### src/rtl/adder_pkg.sv
// Shared types and helpers for the pipelined add/subtract datapath.
//   op_e           : operation select carried on in_op (OP_ADD=0, OP_SUB=1)
//   carry_in_for() : carry fed into the LSB chunk for a given operation
package adder_pkg;

  typedef enum logic {
    OP_ADD = 1'b0,
    OP_SUB = 1'b1
  } op_e;

  // Subtraction is a + ~b + 1; the borrow-in is folded in by inverting cin,
  // so SUB with cin=1 yields a - b - 1.
  function automatic logic carry_in_for(op_e op, logic cin);
    logic c;
    if (op == OP_SUB) begin
      c = ~cin;
    end else begin
      c = cin;
    end
    return c;
  endfunction

endpackage

### src/rtl/adder_stage.sv
// Combinational CHUNK-bit ripple of full-adder cells, one per pipeline stage.
//   a, b  : in  CHUNK  operand chunk (b already inverted for subtraction)
//   cin   : in  1      carry into the chunk LSB
//   sum   : out CHUNK  chunk sum
//   cout  : out 1      carry out of the chunk MSB
//   cmsb  : out 1      carry into the chunk MSB (cmsb ^ cout is signed overflow)
module adder_stage #(
  parameter int CHUNK = 4
) (
  input  logic [CHUNK-1:0] a,
  input  logic [CHUNK-1:0] b,
  input  logic             cin,
  output logic [CHUNK-1:0] sum,
  output logic             cout,
  output logic             cmsb
);

  logic [CHUNK:0] carry_s;

  // Ripple the carry through CHUNK full-adder cells, LSB first.
  always_comb begin
    carry_s    = {(CHUNK+1){1'b0}};
    sum        = {CHUNK{1'b0}};
    carry_s[0] = cin;
    for (int i = 0; i < CHUNK; i++) begin
      sum[i]       = a[i] ^ b[i] ^ carry_s[i];
      carry_s[i+1] = (a[i] & b[i]) | (carry_s[i] & (a[i] ^ b[i]));
    end
    cout = carry_s[CHUNK];
    cmsb = carry_s[CHUNK-1];
  end

endmodule

### src/rtl/pipelined_adder.sv
// Pipelined WIDTH-bit add/subtract unit with valid/ready on both sides.
// The operation is split into STAGES chunks of CHUNK bits; stage k adds
// bits [k*CHUNK +: CHUNK] using the carry registered by stage k-1.
//   clk, rst              : clock, synchronous active-high reset
//   in_valid / in_ready   : input handshake (in_ready = !out_valid || out_ready)
//   in_op, in_a, in_b     : operation and operands
//   in_cin                : carry-in (ADD) / borrow-in (SUB)
//   out_valid / out_ready : output handshake
//   out_sum, out_cout     : result and carry-out (NOT borrow-out for SUB)
//   out_ovf               : signed two's-complement overflow
module pipelined_adder
  import adder_pkg::*;
#(
  parameter int WIDTH  = 16,
  parameter int STAGES = 4
) (
  input  logic             clk,
  input  logic             rst,
  input  logic             in_valid,
  output logic             in_ready,
  input  op_e              in_op,
  input  logic [WIDTH-1:0] in_a,
  input  logic [WIDTH-1:0] in_b,
  input  logic             in_cin,
  output logic             out_valid,
  input  logic             out_ready,
  output logic [WIDTH-1:0] out_sum,
  output logic             out_cout,
  output logic             out_ovf
);

  localparam int CHUNK = WIDTH / STAGES;

  if ((STAGES < 1) || (STAGES > WIDTH) || ((WIDTH % STAGES) != 0)) begin : g_bad_cfg
    $fatal(1, "pipelined_adder: need 1 <= STAGES <= WIDTH and WIDTH a multiple of STAGES");
  end

  logic             advance_s;
  logic [WIDTH-1:0] b_eff_s;
  logic             c0_s;

  // Stage registers. Operands travel full width; each stage only consumes
  // its own chunk, the lower result bits accumulate in sum_r.
  logic             valid_r [STAGES];
  logic             carry_r [STAGES];
  logic [WIDTH-1:0] sum_r   [STAGES];
  logic [WIDTH-1:0] a_r     [STAGES];
  logic [WIDTH-1:0] b_r     [STAGES];
  logic             ovf_r;

  logic [CHUNK-1:0] st_a_s    [STAGES];
  logic [CHUNK-1:0] st_b_s    [STAGES];
  logic             st_cin_s  [STAGES];
  logic [CHUNK-1:0] st_sum_s  [STAGES];
  logic             st_cout_s [STAGES];
  logic             st_cmsb_s [STAGES];
  logic [WIDTH-1:0] sum_next_s[STAGES];

  // One global stall: the whole pipe moves only when the output slot frees.
  assign advance_s = !valid_r[STAGES-1] || out_ready;
  assign in_ready  = advance_s;

  assign out_valid = valid_r[STAGES-1];
  assign out_sum   = sum_r[STAGES-1];
  assign out_cout  = carry_r[STAGES-1];
  assign out_ovf   = ovf_r;

  // Fold the operation into an effective B operand and LSB carry.
  always_comb begin
    if (in_op == OP_SUB) begin
      b_eff_s = ~in_b;
    end else begin
      b_eff_s = in_b;
    end
    c0_s = carry_in_for(in_op, in_cin);
  end

  // Select each stage's operand chunk and incoming carry.
  always_comb begin
    st_a_s[0]   = in_a[CHUNK-1:0];
    st_b_s[0]   = b_eff_s[CHUNK-1:0];
    st_cin_s[0] = c0_s;
    for (int k = 1; k < STAGES; k++) begin
      st_a_s[k]   = a_r[k-1][k*CHUNK +: CHUNK];
      st_b_s[k]   = b_r[k-1][k*CHUNK +: CHUNK];
      st_cin_s[k] = carry_r[k-1];
    end
  end

  for (genvar k = 0; k < STAGES; k++) begin : g_stage
    adder_stage #(
      .CHUNK(CHUNK)
    ) u_stage (
      .a    (st_a_s[k]),
      .b    (st_b_s[k]),
      .cin  (st_cin_s[k]),
      .sum  (st_sum_s[k]),
      .cout (st_cout_s[k]),
      .cmsb (st_cmsb_s[k])
    );
  end

  // Merge each stage's new chunk into the partial sum handed down the pipe.
  always_comb begin
    sum_next_s[0]            = {WIDTH{1'b0}};
    sum_next_s[0][CHUNK-1:0] = st_sum_s[0];
    for (int k = 1; k < STAGES; k++) begin
      sum_next_s[k]                  = sum_r[k-1];
      sum_next_s[k][k*CHUNK +: CHUNK] = st_sum_s[k];
    end
  end

  // Stage registers: clear on reset, shift together on advance, else hold.
  always_ff @(posedge clk) begin
    if (rst) begin
      for (int k = 0; k < STAGES; k++) begin
        valid_r[k] <= 1'b0;
        carry_r[k] <= 1'b0;
        sum_r[k]   <= {WIDTH{1'b0}};
        a_r[k]     <= {WIDTH{1'b0}};
        b_r[k]     <= {WIDTH{1'b0}};
      end
      ovf_r <= 1'b0;
    end else if (advance_s) begin
      valid_r[0] <= in_valid && advance_s;
      a_r[0]     <= in_a;
      b_r[0]     <= b_eff_s;
      for (int k = 1; k < STAGES; k++) begin
        valid_r[k] <= valid_r[k-1];
        a_r[k]     <= a_r[k-1];
        b_r[k]     <= b_r[k-1];
      end
      for (int k = 0; k < STAGES; k++) begin
        carry_r[k] <= st_cout_s[k];
        sum_r[k]   <= sum_next_s[k];
      end
      // Signed overflow: carry into the MSB differs from carry out of it.
      ovf_r <= st_cmsb_s[STAGES-1] ^ st_cout_s[STAGES-1];
    end
  end

endmodule

### config.mk
export PLATFORM = asap7
export DESIGN_NAME = pipelined_adder
export DESIGN_NICKNAME = d
export VERILOG_FILES = /design/src/rtl/adder_pkg.sv /design/src/rtl/adder_stage.sv /design/src/rtl/pipelined_adder.sv
export SDC_FILE = /design/constraint.sdc
export NUM_CORES = 1
export LEC_CHECK = 0
export ABC_CLOCK_PERIOD_IN_PS = 380
export BUFFER_PORTS_ARGS = -buffer_cell BUFx4_ASAP7_75t_R
export CORE_MARGIN = 1
export CORE_UTILIZATION = 30
export CORNER = TC
export DETAILED_ROUTE_END_ITERATION = 8
export PLACE_DENSITY_LB_ADDON = 0.1
export SYNTH_ARGS = -nofsm -noshare
export SYNTH_HDL_FRONTEND = slang
export SYNTH_SLANG_ARGS = --single-unit
### constraint.sdc
# times in ps, capacitances in fF
create_clock -name clk -period 380 [get_ports clk]
set_clock_uncertainty 5 [all_clocks]
set_input_delay 95 -clock clk [delete_from_list [all_inputs] [get_ports clk]]
set_output_delay 95 -clock clk [all_outputs]
set_load 10 [all_outputs]
==> flow_summary.yaml, run 1 <==
status:
  status: "completed"
placement:
  dp_worst_setup_slack_ps: -7.75
  place_area_um2: 67.9
  hpwlAfterDp_um: 669
  place.gp.congestion: 0.508
  port_buffers: 57
floorplanning:
  die_h_um: 16.2
  io_pins: 58
  die-area_um2: 264
  rows: 52
  die_x_um: 16.2
  start_util_pct: 30.5
  core-area_um2: 199
power_and_ir_drop:
  total_power_mw: 0.668
  vdd_drop_max_uv: 2310
  power_density_mw_per_mm2: 9550
  power.leakage_nw: 61.9
final_layout:
  layout_commonest_cell: "DFFHQNx1"
  antenna_cells: 0
  final_area_um2: 70.0
  final_nets: 542
  finish.utilization_pct: 35.1
  syn_to_final_growth_pct: 15.2
  drive_above_1_share_pct: 43.0
  fillers: 972
  most-common-layout-cells: "DFFHQNx1 (97), OA211x2 (85), INVx1 (83), NAND2x1 (75), BUFx4 (66)"
cts:
  cts_buffers: 9
  cts_root_buf: "BUFx4"
  cts_resized: 0
  max-clock-path-buffers: 2
  cts_tree: "built"
  htree_levels: 3
  clock_sinks: 97
  hold_buffers: 0
  clk_latency_ps: 67
  cts_setup_buffers: 0
  clk_pin_slew_ps: 28
critical_path:
  cp_data_arrival_time_ps: 384
  end_kind: "register"
  worstPathMaxFanout: 2
  critPathRequiredTime_ps: 429
  cp-start-kind: "register"
  path_class: "register to register"
logic_synthesis:
  synthCells: 443
  yosys.cell_types.count: 18
  avgSynthCellArea_um2: 0.137
  ys_seq_area_share_pct: 46.5
  syn_nets: 497
  synth-seq-cells: 97
  synthesis.area_um2: 60.8
  yosysWarnings: 1
sta:
  period_share_pct: 88.3
  worstMarginPinSlew_ps: 149
  fin_ws_ps: 44.6
  timing.fmax_mhz: 2980
  setup_viol: 0
  finalHoldViolCount: 0
  relSlewSlack_pct: 53.6
  finalMaxSlewViolations: 0
  rsz0062_at_grt: "false"
  layout_min_cycle_time_ps: 335
hold_path:
  hold_path_class: "input pin to register"
detailed_routing:
  top_layer: "M5"
  final_antenna_net_count: 0
  viasPerCell: 5.85
  totalWireLength_um: 1010
  wl_m3_um: 435
  m4_length_um: 74
  vias: 3493
  wl_per_cell_um: 1.69
  drt-pass1-iter-count: 4
  wirelength_m2_um: 461
  drt_iter0_drc: 91
  drc: 0
global_route:
  globalRouteTotalUtil_pct: 4.87
  grt_max_degree: 73
  grt_pass1_vias: 3262
  grt_pass1_wl_um: 1650
  gr-total-overflow: 0
run:
  cap_violations: 0
## synth_stat cells (all sizes together)
library cell	instances	area share, %
AOI21	5	0.96
AND2	1	0.14
AO21	4	0.58
XNOR2	8	2.1
NOR2	2	0.38
XOR2	10	2.6
OR2	10	1.4
NAND2	75	11
INV	85	6.2
OA21	13	2.2
DFFHQN	97	47
OA211	85	16
FA	16	5.4
BUF	32	4.4
## where the power goes
| group | switching, mW | leakage [nW] | internal, mW | total [mW] |
|---|---|---|---|---|
| clock | 0.107 | 2.81 | 0.0964 | 0.203 |
| sequential | 0.0111 | 21.8 | 0.333 | 0.344 |
| combinational | 0.0575 | 37.3 | 0.0637 | 0.121 |
## per-stage QoR
stage / std cells / hold WS [ps] / TNS, ps
floorplan: 443 / 48.1 / -7.61
global route: 597 / 36.2 / 0
detailed placement: 581 / 51.7 / -7.75
global placement: 581 / 51.7 / -6.35
CTS: 597 / 38.8 / 0
finish: 597 / 41.8 / 0
## sequential cells by signal, summed over array words and instances, names as in the netlist
name     count
out_ovf      1
carry_r      4
sum_r       40
b_r         24
valid_r      4
a_r         24
## area by class of cell
| type | count | area, um^2 | share of cell area [%] |
|---|---|---|---|
| Sequential cell | 97 | 28.3 | 40.4 |
| Clock inverter | 4 | 0.350 | 0.500 |
| Multi-Input combinational cell | 229 | 26.1 | 37.3 |
| Clock buffer | 12 | 1.76 | 2.52 |
| Inverter | 85 | 3.78 | 5.39 |
| Tap cell | 104 | 3.03 | 4.33 |
| Timing Repair Buffer | 66 | 6.72 | 9.60 |
## worst paths after layout
kind	from	end	slack [ps]	depth (start not counted)
worst min register to register	valid_r[0][2]	valid_r[0][3]	48	1
worst min-delay path	rst	valid_r[0][3]	42	2
worst max register to register	a_r[0][44]	sum_r[0][63]	45	10
worst max-delay path	a_r[0][44]	sum_r[0][63]	45	10
## cells by family after synthesis
logic type	share of synthesized area, %
buf+inv	10.6
flops	46.5
simple gates	12.8
compound gates	20.0
fa+ha+maj	5.37
xor+xnor	4.75
## worst max-delay path, cell delays in order, from the launching register on
cell,delay (ps)
DFFHQNx1,54
INVx1,16
FAx1,25
INVx1,18
FAx1,24
INVx1,19
FAx1,33
INVx1,22
FAx1,59
NAND2x1,19
OA211x2,29
## layer usage
layer	up-vias	track usage, %
M1	1465	-
M2	1870	11.7
M3	120	8.30
M4	38	2.50
M5	0	1.54
M6	0	0
M7	-	0
No activity file was read; power rests on OpenSTA's default activity.
==> run 2: changes to the inputs <==
--- a/config.mk
+++ b/config.mk
@@ -14,4 +14,6 @@
 export PLACE_DENSITY_LB_ADDON = 0.1
 export SYNTH_ARGS = -nofsm -noshare
 export SYNTH_HDL_FRONTEND = slang
+export SYNTH_HIERARCHICAL = 1
+export SYNTH_MINIMUM_KEEP_SIZE = 0
 export SYNTH_SLANG_ARGS = --single-unit
==> run 2 against run 1 <==
Setup slack worse by 19 ps. Largest cell class unchanged. Clock power down 13%. Via count up 2.1%. Critical path type is now input pin to register. Combinational power up 12%. Non-clock buffer count down 1. Sequential power about the same. Fmax down 5.4%. Sequential share of layout area down 0.82 points. Critical path depth up 2. Sequential cell count unchanged.
==> flow_summary.yaml, run 2 <==
logic_synthesis:
  synthSimpleGateAreaFrac_pct: 12.4
  synth_area_leader_cell: "DFFHQNx1"
  synth_ff_type: "DFFHQNx1"
  synth_area_leaders: "DFFHQNx1 (44%), OA211x2 (16%), NAND2x1 (8.5%)"
  yosysTopAreaCellShare_pct: 44.4
  syn_nets: 515
  ys_seq_area_share_pct: 44.4
  synthesis.area_um2: 63.7
  async_flop_share_pct: 0
  synthCells: 461
  avgSynthCellArea_um2: 0.138
  yosys.cell_types.count: 21
  synthXorXnorAreaFrac_pct: 4.53
  synth_compound_area_share_pct: 18.9
  synth_common_cells: "DFFHQNx1 (97), OA211x2 (85), INVx1 (68)"
  yosysWarnings: 36
  synth_most_common_cell: "DFFHQNx1"
  synth-seq-cells: 97
  synth_comb_area_leader: "compound AO/OA/AOI/OAI gates"
  synthAdderAreaFrac_pct: 5.12
cts:
  cts_resized: 0
  clk_latency_ps: 67
  htree_levels: 3
  cts_buffers: 9
  clk_pin_slew_ps: 30
  hold_buffers: 0
  clock_sinks: 97
  cts_root_buf: "BUFx4"
  max-clock-path-buffers: 2
  cts_setup_buffers: 0
  cts_tree: "built"
sta:
  hold_slack_ps: 40.4
  period_share_pct: 93.3
  layout_min_cycle_time_ps: 355
  setup_viol: 0
  finalMaxSlewViolations: 0
  relSlewSlack_pct: 49.1
  worstMarginPinSlew_ps: 163
  finalHoldViolCount: 0
  rsz0062_at_grt: "false"
  timing.fmax_mhz: 2820
detailed_routing:
  wl_per_cell_um: 1.61
  viasPerCell: 5.80
  final_antenna_net_count: 0
  drc: 0
  vias: 3565
  drt_iter0_drc: 138
  drt-pass1-iter-count: 3
  totalWireLength_um: 992
critical_path:
  critPathRequiredTime_ps: 427
  ff2ff_setup_slack_ps: 35
  cp_data_arrival_time_ps: 402
  ff2ff_path_depth: 11
  worstPathMaxFanout: 4
  slowest_stage: "FAx1"
  worstReg2RegStart: "b_r[0][44]"
  worstSetupEndpoint: "sum_r[0][3]"
  crit_path_cell_trace: "BUFx4 > XOR2x2 > FAx1 > INVx3 > FAx1 > INVx3 > FAx1 > INVx3 > FAx1 > INVx3 > OR2x2 > OA211x2"
  slowest_delay_ps: 61
  r2r_end: "sum_r[0][51]"
  cp-start-kind: "input pin"
  path_class: "input pin to register"
  end_kind: "register"
  cp-startpoint: "in_op"
final_layout:
  largestRegisters: "sum_r (40), a_r (24), b_r (24)"
  antenna_cells: 0
  drive_above_1_share_pct: 50.5
  top_register: "sum_r"
  layout_commonest_cell: "DFFHQNx1"
  final_nets: 558
  final_area_um2: 71.5
  syn_to_final_growth_pct: 12.1
  most-common-layout-cells: "DFFHQNx1 (97), OA211x2 (85), INVx1 (67), BUFx4 (66), NAND2x1 (62)"
  largest_reg_flops: 40
hold_path:
  hold_path_class: "input pin to register"
floorplanning:
  die_x_um: 16.6
  rows: 53
  start_util_pct: 30.7
  core-area_um2: 208
  io_pins: 58
  die-area_um2: 275
  die_h_um: 16.6
power_and_ir_drop:
  vdd_drop_max_uv: 2160
  power_density_mw_per_mm2: 9190
  power.leakage_nw: 64.8
placement:
  place.gp.congestion: 0.520
  hpwlAfterDp_um: 657
  port_buffers: 57
  place_area_um2: 69.7
global_route:
  gr-total-overflow: 0
  globalRouteTotalUtil_pct: 4.60
  grt_pass1_vias: 3360
  grt_pass1_wl_um: 1630
  grt_max_degree: 94
status:
  status: "completed"
run:
  cap_violations: 0
[run 2: worst min-delay path by stage]
stage	startpoint	end	slack, ps	cells past startpoint
finish	rst	valid_r[3]	40	2
detailed placement	valid_r[2]	valid_r[3]	51	1
CTS	rst	valid_r[3]	39	2
floorplan	valid_r[2]	valid_r[3]	48	1
global placement	valid_r[2]	valid_r[3]	50	1
global route	rst	valid_r[3]	37	2
[run 2: through the flow]
stage | total power [mW] | worst slack (ps) | TNS (ps) | util [%] | instances
floorplan | 0.472 | -48.2 | -69.7 | - | 461
global placement | 0.494 | -50.4 | -72.5 | 33.5 | 599
detailed placement | 0.494 | -50.6 | -75.0 | 33.5 | 599
CTS | 0.665 | 25.5 | 0 | 34.4 | 615
global route | 0.679 | 18.4 | 0 | 34.4 | 615
finish | 0.657 | 25.5 | 0 | 34.4 | 615
[run 2: metal layers]
metal | track usage, % | share of wire [%] | up-vias | wire, um
M2 | 10.5 | 46 | 1920 | 458
M4 | 2.22 | 6.6 | 35 | 65
M6 | 0 | 0 | 0 | 0
M3 | 8.43 | 44 | 112 | 436
M7 | 0 | 0 | - | 0
M5 | 1.50 | 3.1 | 0 | 31
M1 | - | - | 1498 | -
[run 2: worst max-delay path, delay by kind of cell]
family,cells,cell delay (ps)
simple gates,1,18
compound gates,1,26
buf+inv,5,76
xor+xnor,1,30
fa+ha+maj,4,155
[run 2: cells by family (layout without fill, tap and decap cells)]
kind of cell,count (synthesis),in the layout
buffers and inverters,134,182
AOI/OAI and AO/OA,106,106
DFF,97,97
and+or+nand+nor,90,90
xor gates and xnor gates,18,18
adders and majority gates,16,16
[run 2: layout make-up]
cell class	instances	area, um^2
tap	106	3.09
inverter	101	5.41
fill	992	136
timing repair buffer	65	6.75
multi-input combinational	230	26.2
sequential	97	28.3
clock inverter	3	0.248
clock buffer	13	1.52
[run 2: where the power goes]
group	switching [mW]	total (mW)	internal, mW
combinational	0.0643	0.136	0.0720
clock	0.101	0.177	0.0759
sequential	0.0111	0.344	0.333
==> run 3: changes to the inputs <==
--- a/config.mk
+++ b/config.mk
@@ -12,8 +12,10 @@
 export CORNER = TC
 export DETAILED_ROUTE_END_ITERATION = 8
 export PLACE_DENSITY_LB_ADDON = 0.1
+export RECOVER_POWER = 100
 export SYNTH_ARGS = -nofsm -noshare
 export SYNTH_HDL_FRONTEND = slang
 export SYNTH_HIERARCHICAL = 1
 export SYNTH_MINIMUM_KEEP_SIZE = 0
 export SYNTH_SLANG_ARGS = --single-unit
+export TNS_END_PERCENT = 20
==> run 3 against run 2 <==
First-iteration DRC count shrank 41%. Wire length grew 1.2%. Sequential share of layout area grew 0.20 points. Fmax shrank 0.47%. Via count grew 1.1%. Register-to-register slack lost 4 ps. Cell area shrank 0.51%. Setup slack lost 1.7 ps. Final cell count shrank 0.33%. Clock power grew 17%. Total power grew 4.2%. Critical path type unchanged.
==> flow_summary.yaml, run 3 (synthesis gave the netlist of run 2 again) <==
cts:
  clk_latency_ps: 67
  clk_pin_slew_ps: 31
  htree_levels: 3
  cts_setup_buffers: 0
  cts_buffers: 9
  max-clock-path-buffers: 2
  cts_resized: 0
  clock_sinks: 97
  cts_root_buf: "BUFx4"
  hold_buffers: 0
  cts_tree: "built"
global_route:
  globalRouteTotalUtil_pct: 4.70
  grt_max_degree: 97
  gr-total-overflow: 0
  grt_pass1_wl_um: 1690
  grt_pass1_vias: 3449
hold_path:
  min-delay-start: "rst"
  hold_end: "valid_r[3]"
  hold_path_class: "input pin to register"
  hold_depth: 2
final_layout:
  syn_to_final_growth_pct: 11.5
  layout_commonest_cell: "DFFHQNx1"
  largestRegisters: "sum_r (40), a_r (24), b_r (24)"
  multi_input_area_um2: 26.2
  final_area_um2: 71.1
  drive_above_1_share_pct: 50.1
  most-common-layout-cells: "DFFHQNx1 (97), OA211x2 (85), INVx1 (68), NAND2x1 (62), BUFx4 (46)"
  final_nets: 556
  fillers: 1027
  top_register: "sum_r"
  antenna_cells: 0
  largest_reg_flops: 40
  seq_area_um2: 28.3
detailed_routing:
  drc: 0
  wl_per_cell_um: 1.64
  wirelength_m2_um: 493
  viasPerCell: 5.88
  m4_length_um: 48
  drt-pass1-iter-count: 3
  totalWireLength_um: 1000
  drt_iter0_drc: 82
  final_antenna_net_count: 0
  wl_m3_um: 425
  vias: 3603
sta:
  rsz0062_at_grt: "false"
  relSlewSlack_pct: 14.8
  worstMarginPinSlew_ps: 273
  layout_min_cycle_time_ps: 356
  finalMaxSlewViolations: 0
  finalHoldViolCount: 0
  timing.fmax_mhz: 2810
  period_share_pct: 93.7
  setup_viol: 0
critical_path:
  cp-start-kind: "input pin"
  crit_path_cell_trace: "BUFx4 > XOR2x2 > FAx1 > INVx3 > FAx1 > INVx3 > FAx1 > INVx3 > FAx1 > INVx3 > OR2x2 > OA211x2"
  worstPathMaxFanout: 4
  critPathRequiredTime_ps: 426
  path_class: "input pin to register"
  ff2ff_path_depth: 5
  slowest_stage: "FAx1"
  slowest_delay_ps: 61
  r2r_end: "b_r[0][6]"
  cp_data_arrival_time_ps: 402
  worstReg2RegStart: "valid_r[3]"
  ff2ff_setup_slack_ps: 31
  end_kind: "register"
power_and_ir_drop:
  vdd_drop_max_uv: 2030
  power.leakage_nw: 62.8
  power_density_mw_per_mm2: 9630
  total_power_mw: 0.684
floorplanning:
  core-area_um2: 208
  start_util_pct: 30.7
  die-area_um2: 275
  die_h_um: 16.6
  rows: 53
  io_pins: 58
  die_x_um: 16.6
placement:
  place_area_um2: 69.5
  port_buffers: 57
  hpwlAfterDp_um: 661
  place.gp.congestion: 0.516
status:
  status: "completed"
run:
  cap_violations: 0
==> run 3: area by class of cell <==
cell class / count / share of cell area, %
Multi-Input combinational cell: 230 / 36.8
Clock buffer: 13 / 2.65
Inverter: 101 / 7.59
Clock inverter: 3 / 0.697
Sequential cell: 97 / 39.8
Tap cell: 106 / 4.35
Timing Repair Buffer: 63 / 8.14
==> run 3: layer usage <==
layer | vias to the layer above | global-route usage, % | share of wire, %
M1 | 1493 | - | -
M2 | 1969 | 11.6 | 49
M7 | - | 0 | 0
M3 | 106 | 7.99 | 42
M4 | 35 | 1.59 | 4.8
M5 | 0 | 2.08 | 3.6
M6 | 0 | 0 | 0
==> run 3: worst max-delay path: cells and delay by family <==
family                   cells  cell delay [ps]
adder cells (fa/ha/maj)      4              155
AO/OA/AOI/OAI                1               26
XOR/XNOR                     1               30
buffers and inverters        5               76
AND/OR/NAND/NOR              1               18
==> run 3: how the worst max path moves through the flow <==
| stage | start | end | slack, ps | cells past startpoint |
|---|---|---|---|---|
| floorplan | in_op | sum_r[0][3] | -48 | 13 |
| global placement | in_op | sum_r[0][3] | -50 | 12 |
| detailed placement | in_op | sum_r[0][3] | -51 | 12 |
| CTS | in_op | sum_r[0][3] | 25 | 12 |
| global route | valid_r[3] | b_r[0][6] | 10 | 5 |
| finish | in_op | sum_r[0][3] | 24 | 12 |
==> run 3: where the power goes <==
part | total (mW) | switching, mW | internal [mW]
Clock | 0.207 | 0.107 | 0.100
Sequential | 0.343 | 0.0108 | 0.332
Combinational | 0.134 | 0.0644 | 0.0696
==> run 3: per-stage QoR <==
stage                     std cells  util [%]  worst slack (ps)  hold WS (ps)  TNS, ps
after global routing            613      34.2              9.52          34.4        0
after detailed placement        597      33.4             -51.1          50.4    -79.1
final                           613      34.2              23.8          39.2        0
after floorplan                 461         -             -48.2          48.1    -70.6
after global placement          597      33.4             -49.7          50.7    -71.2
after CTS                       613      34.6              25.0          38.1        0
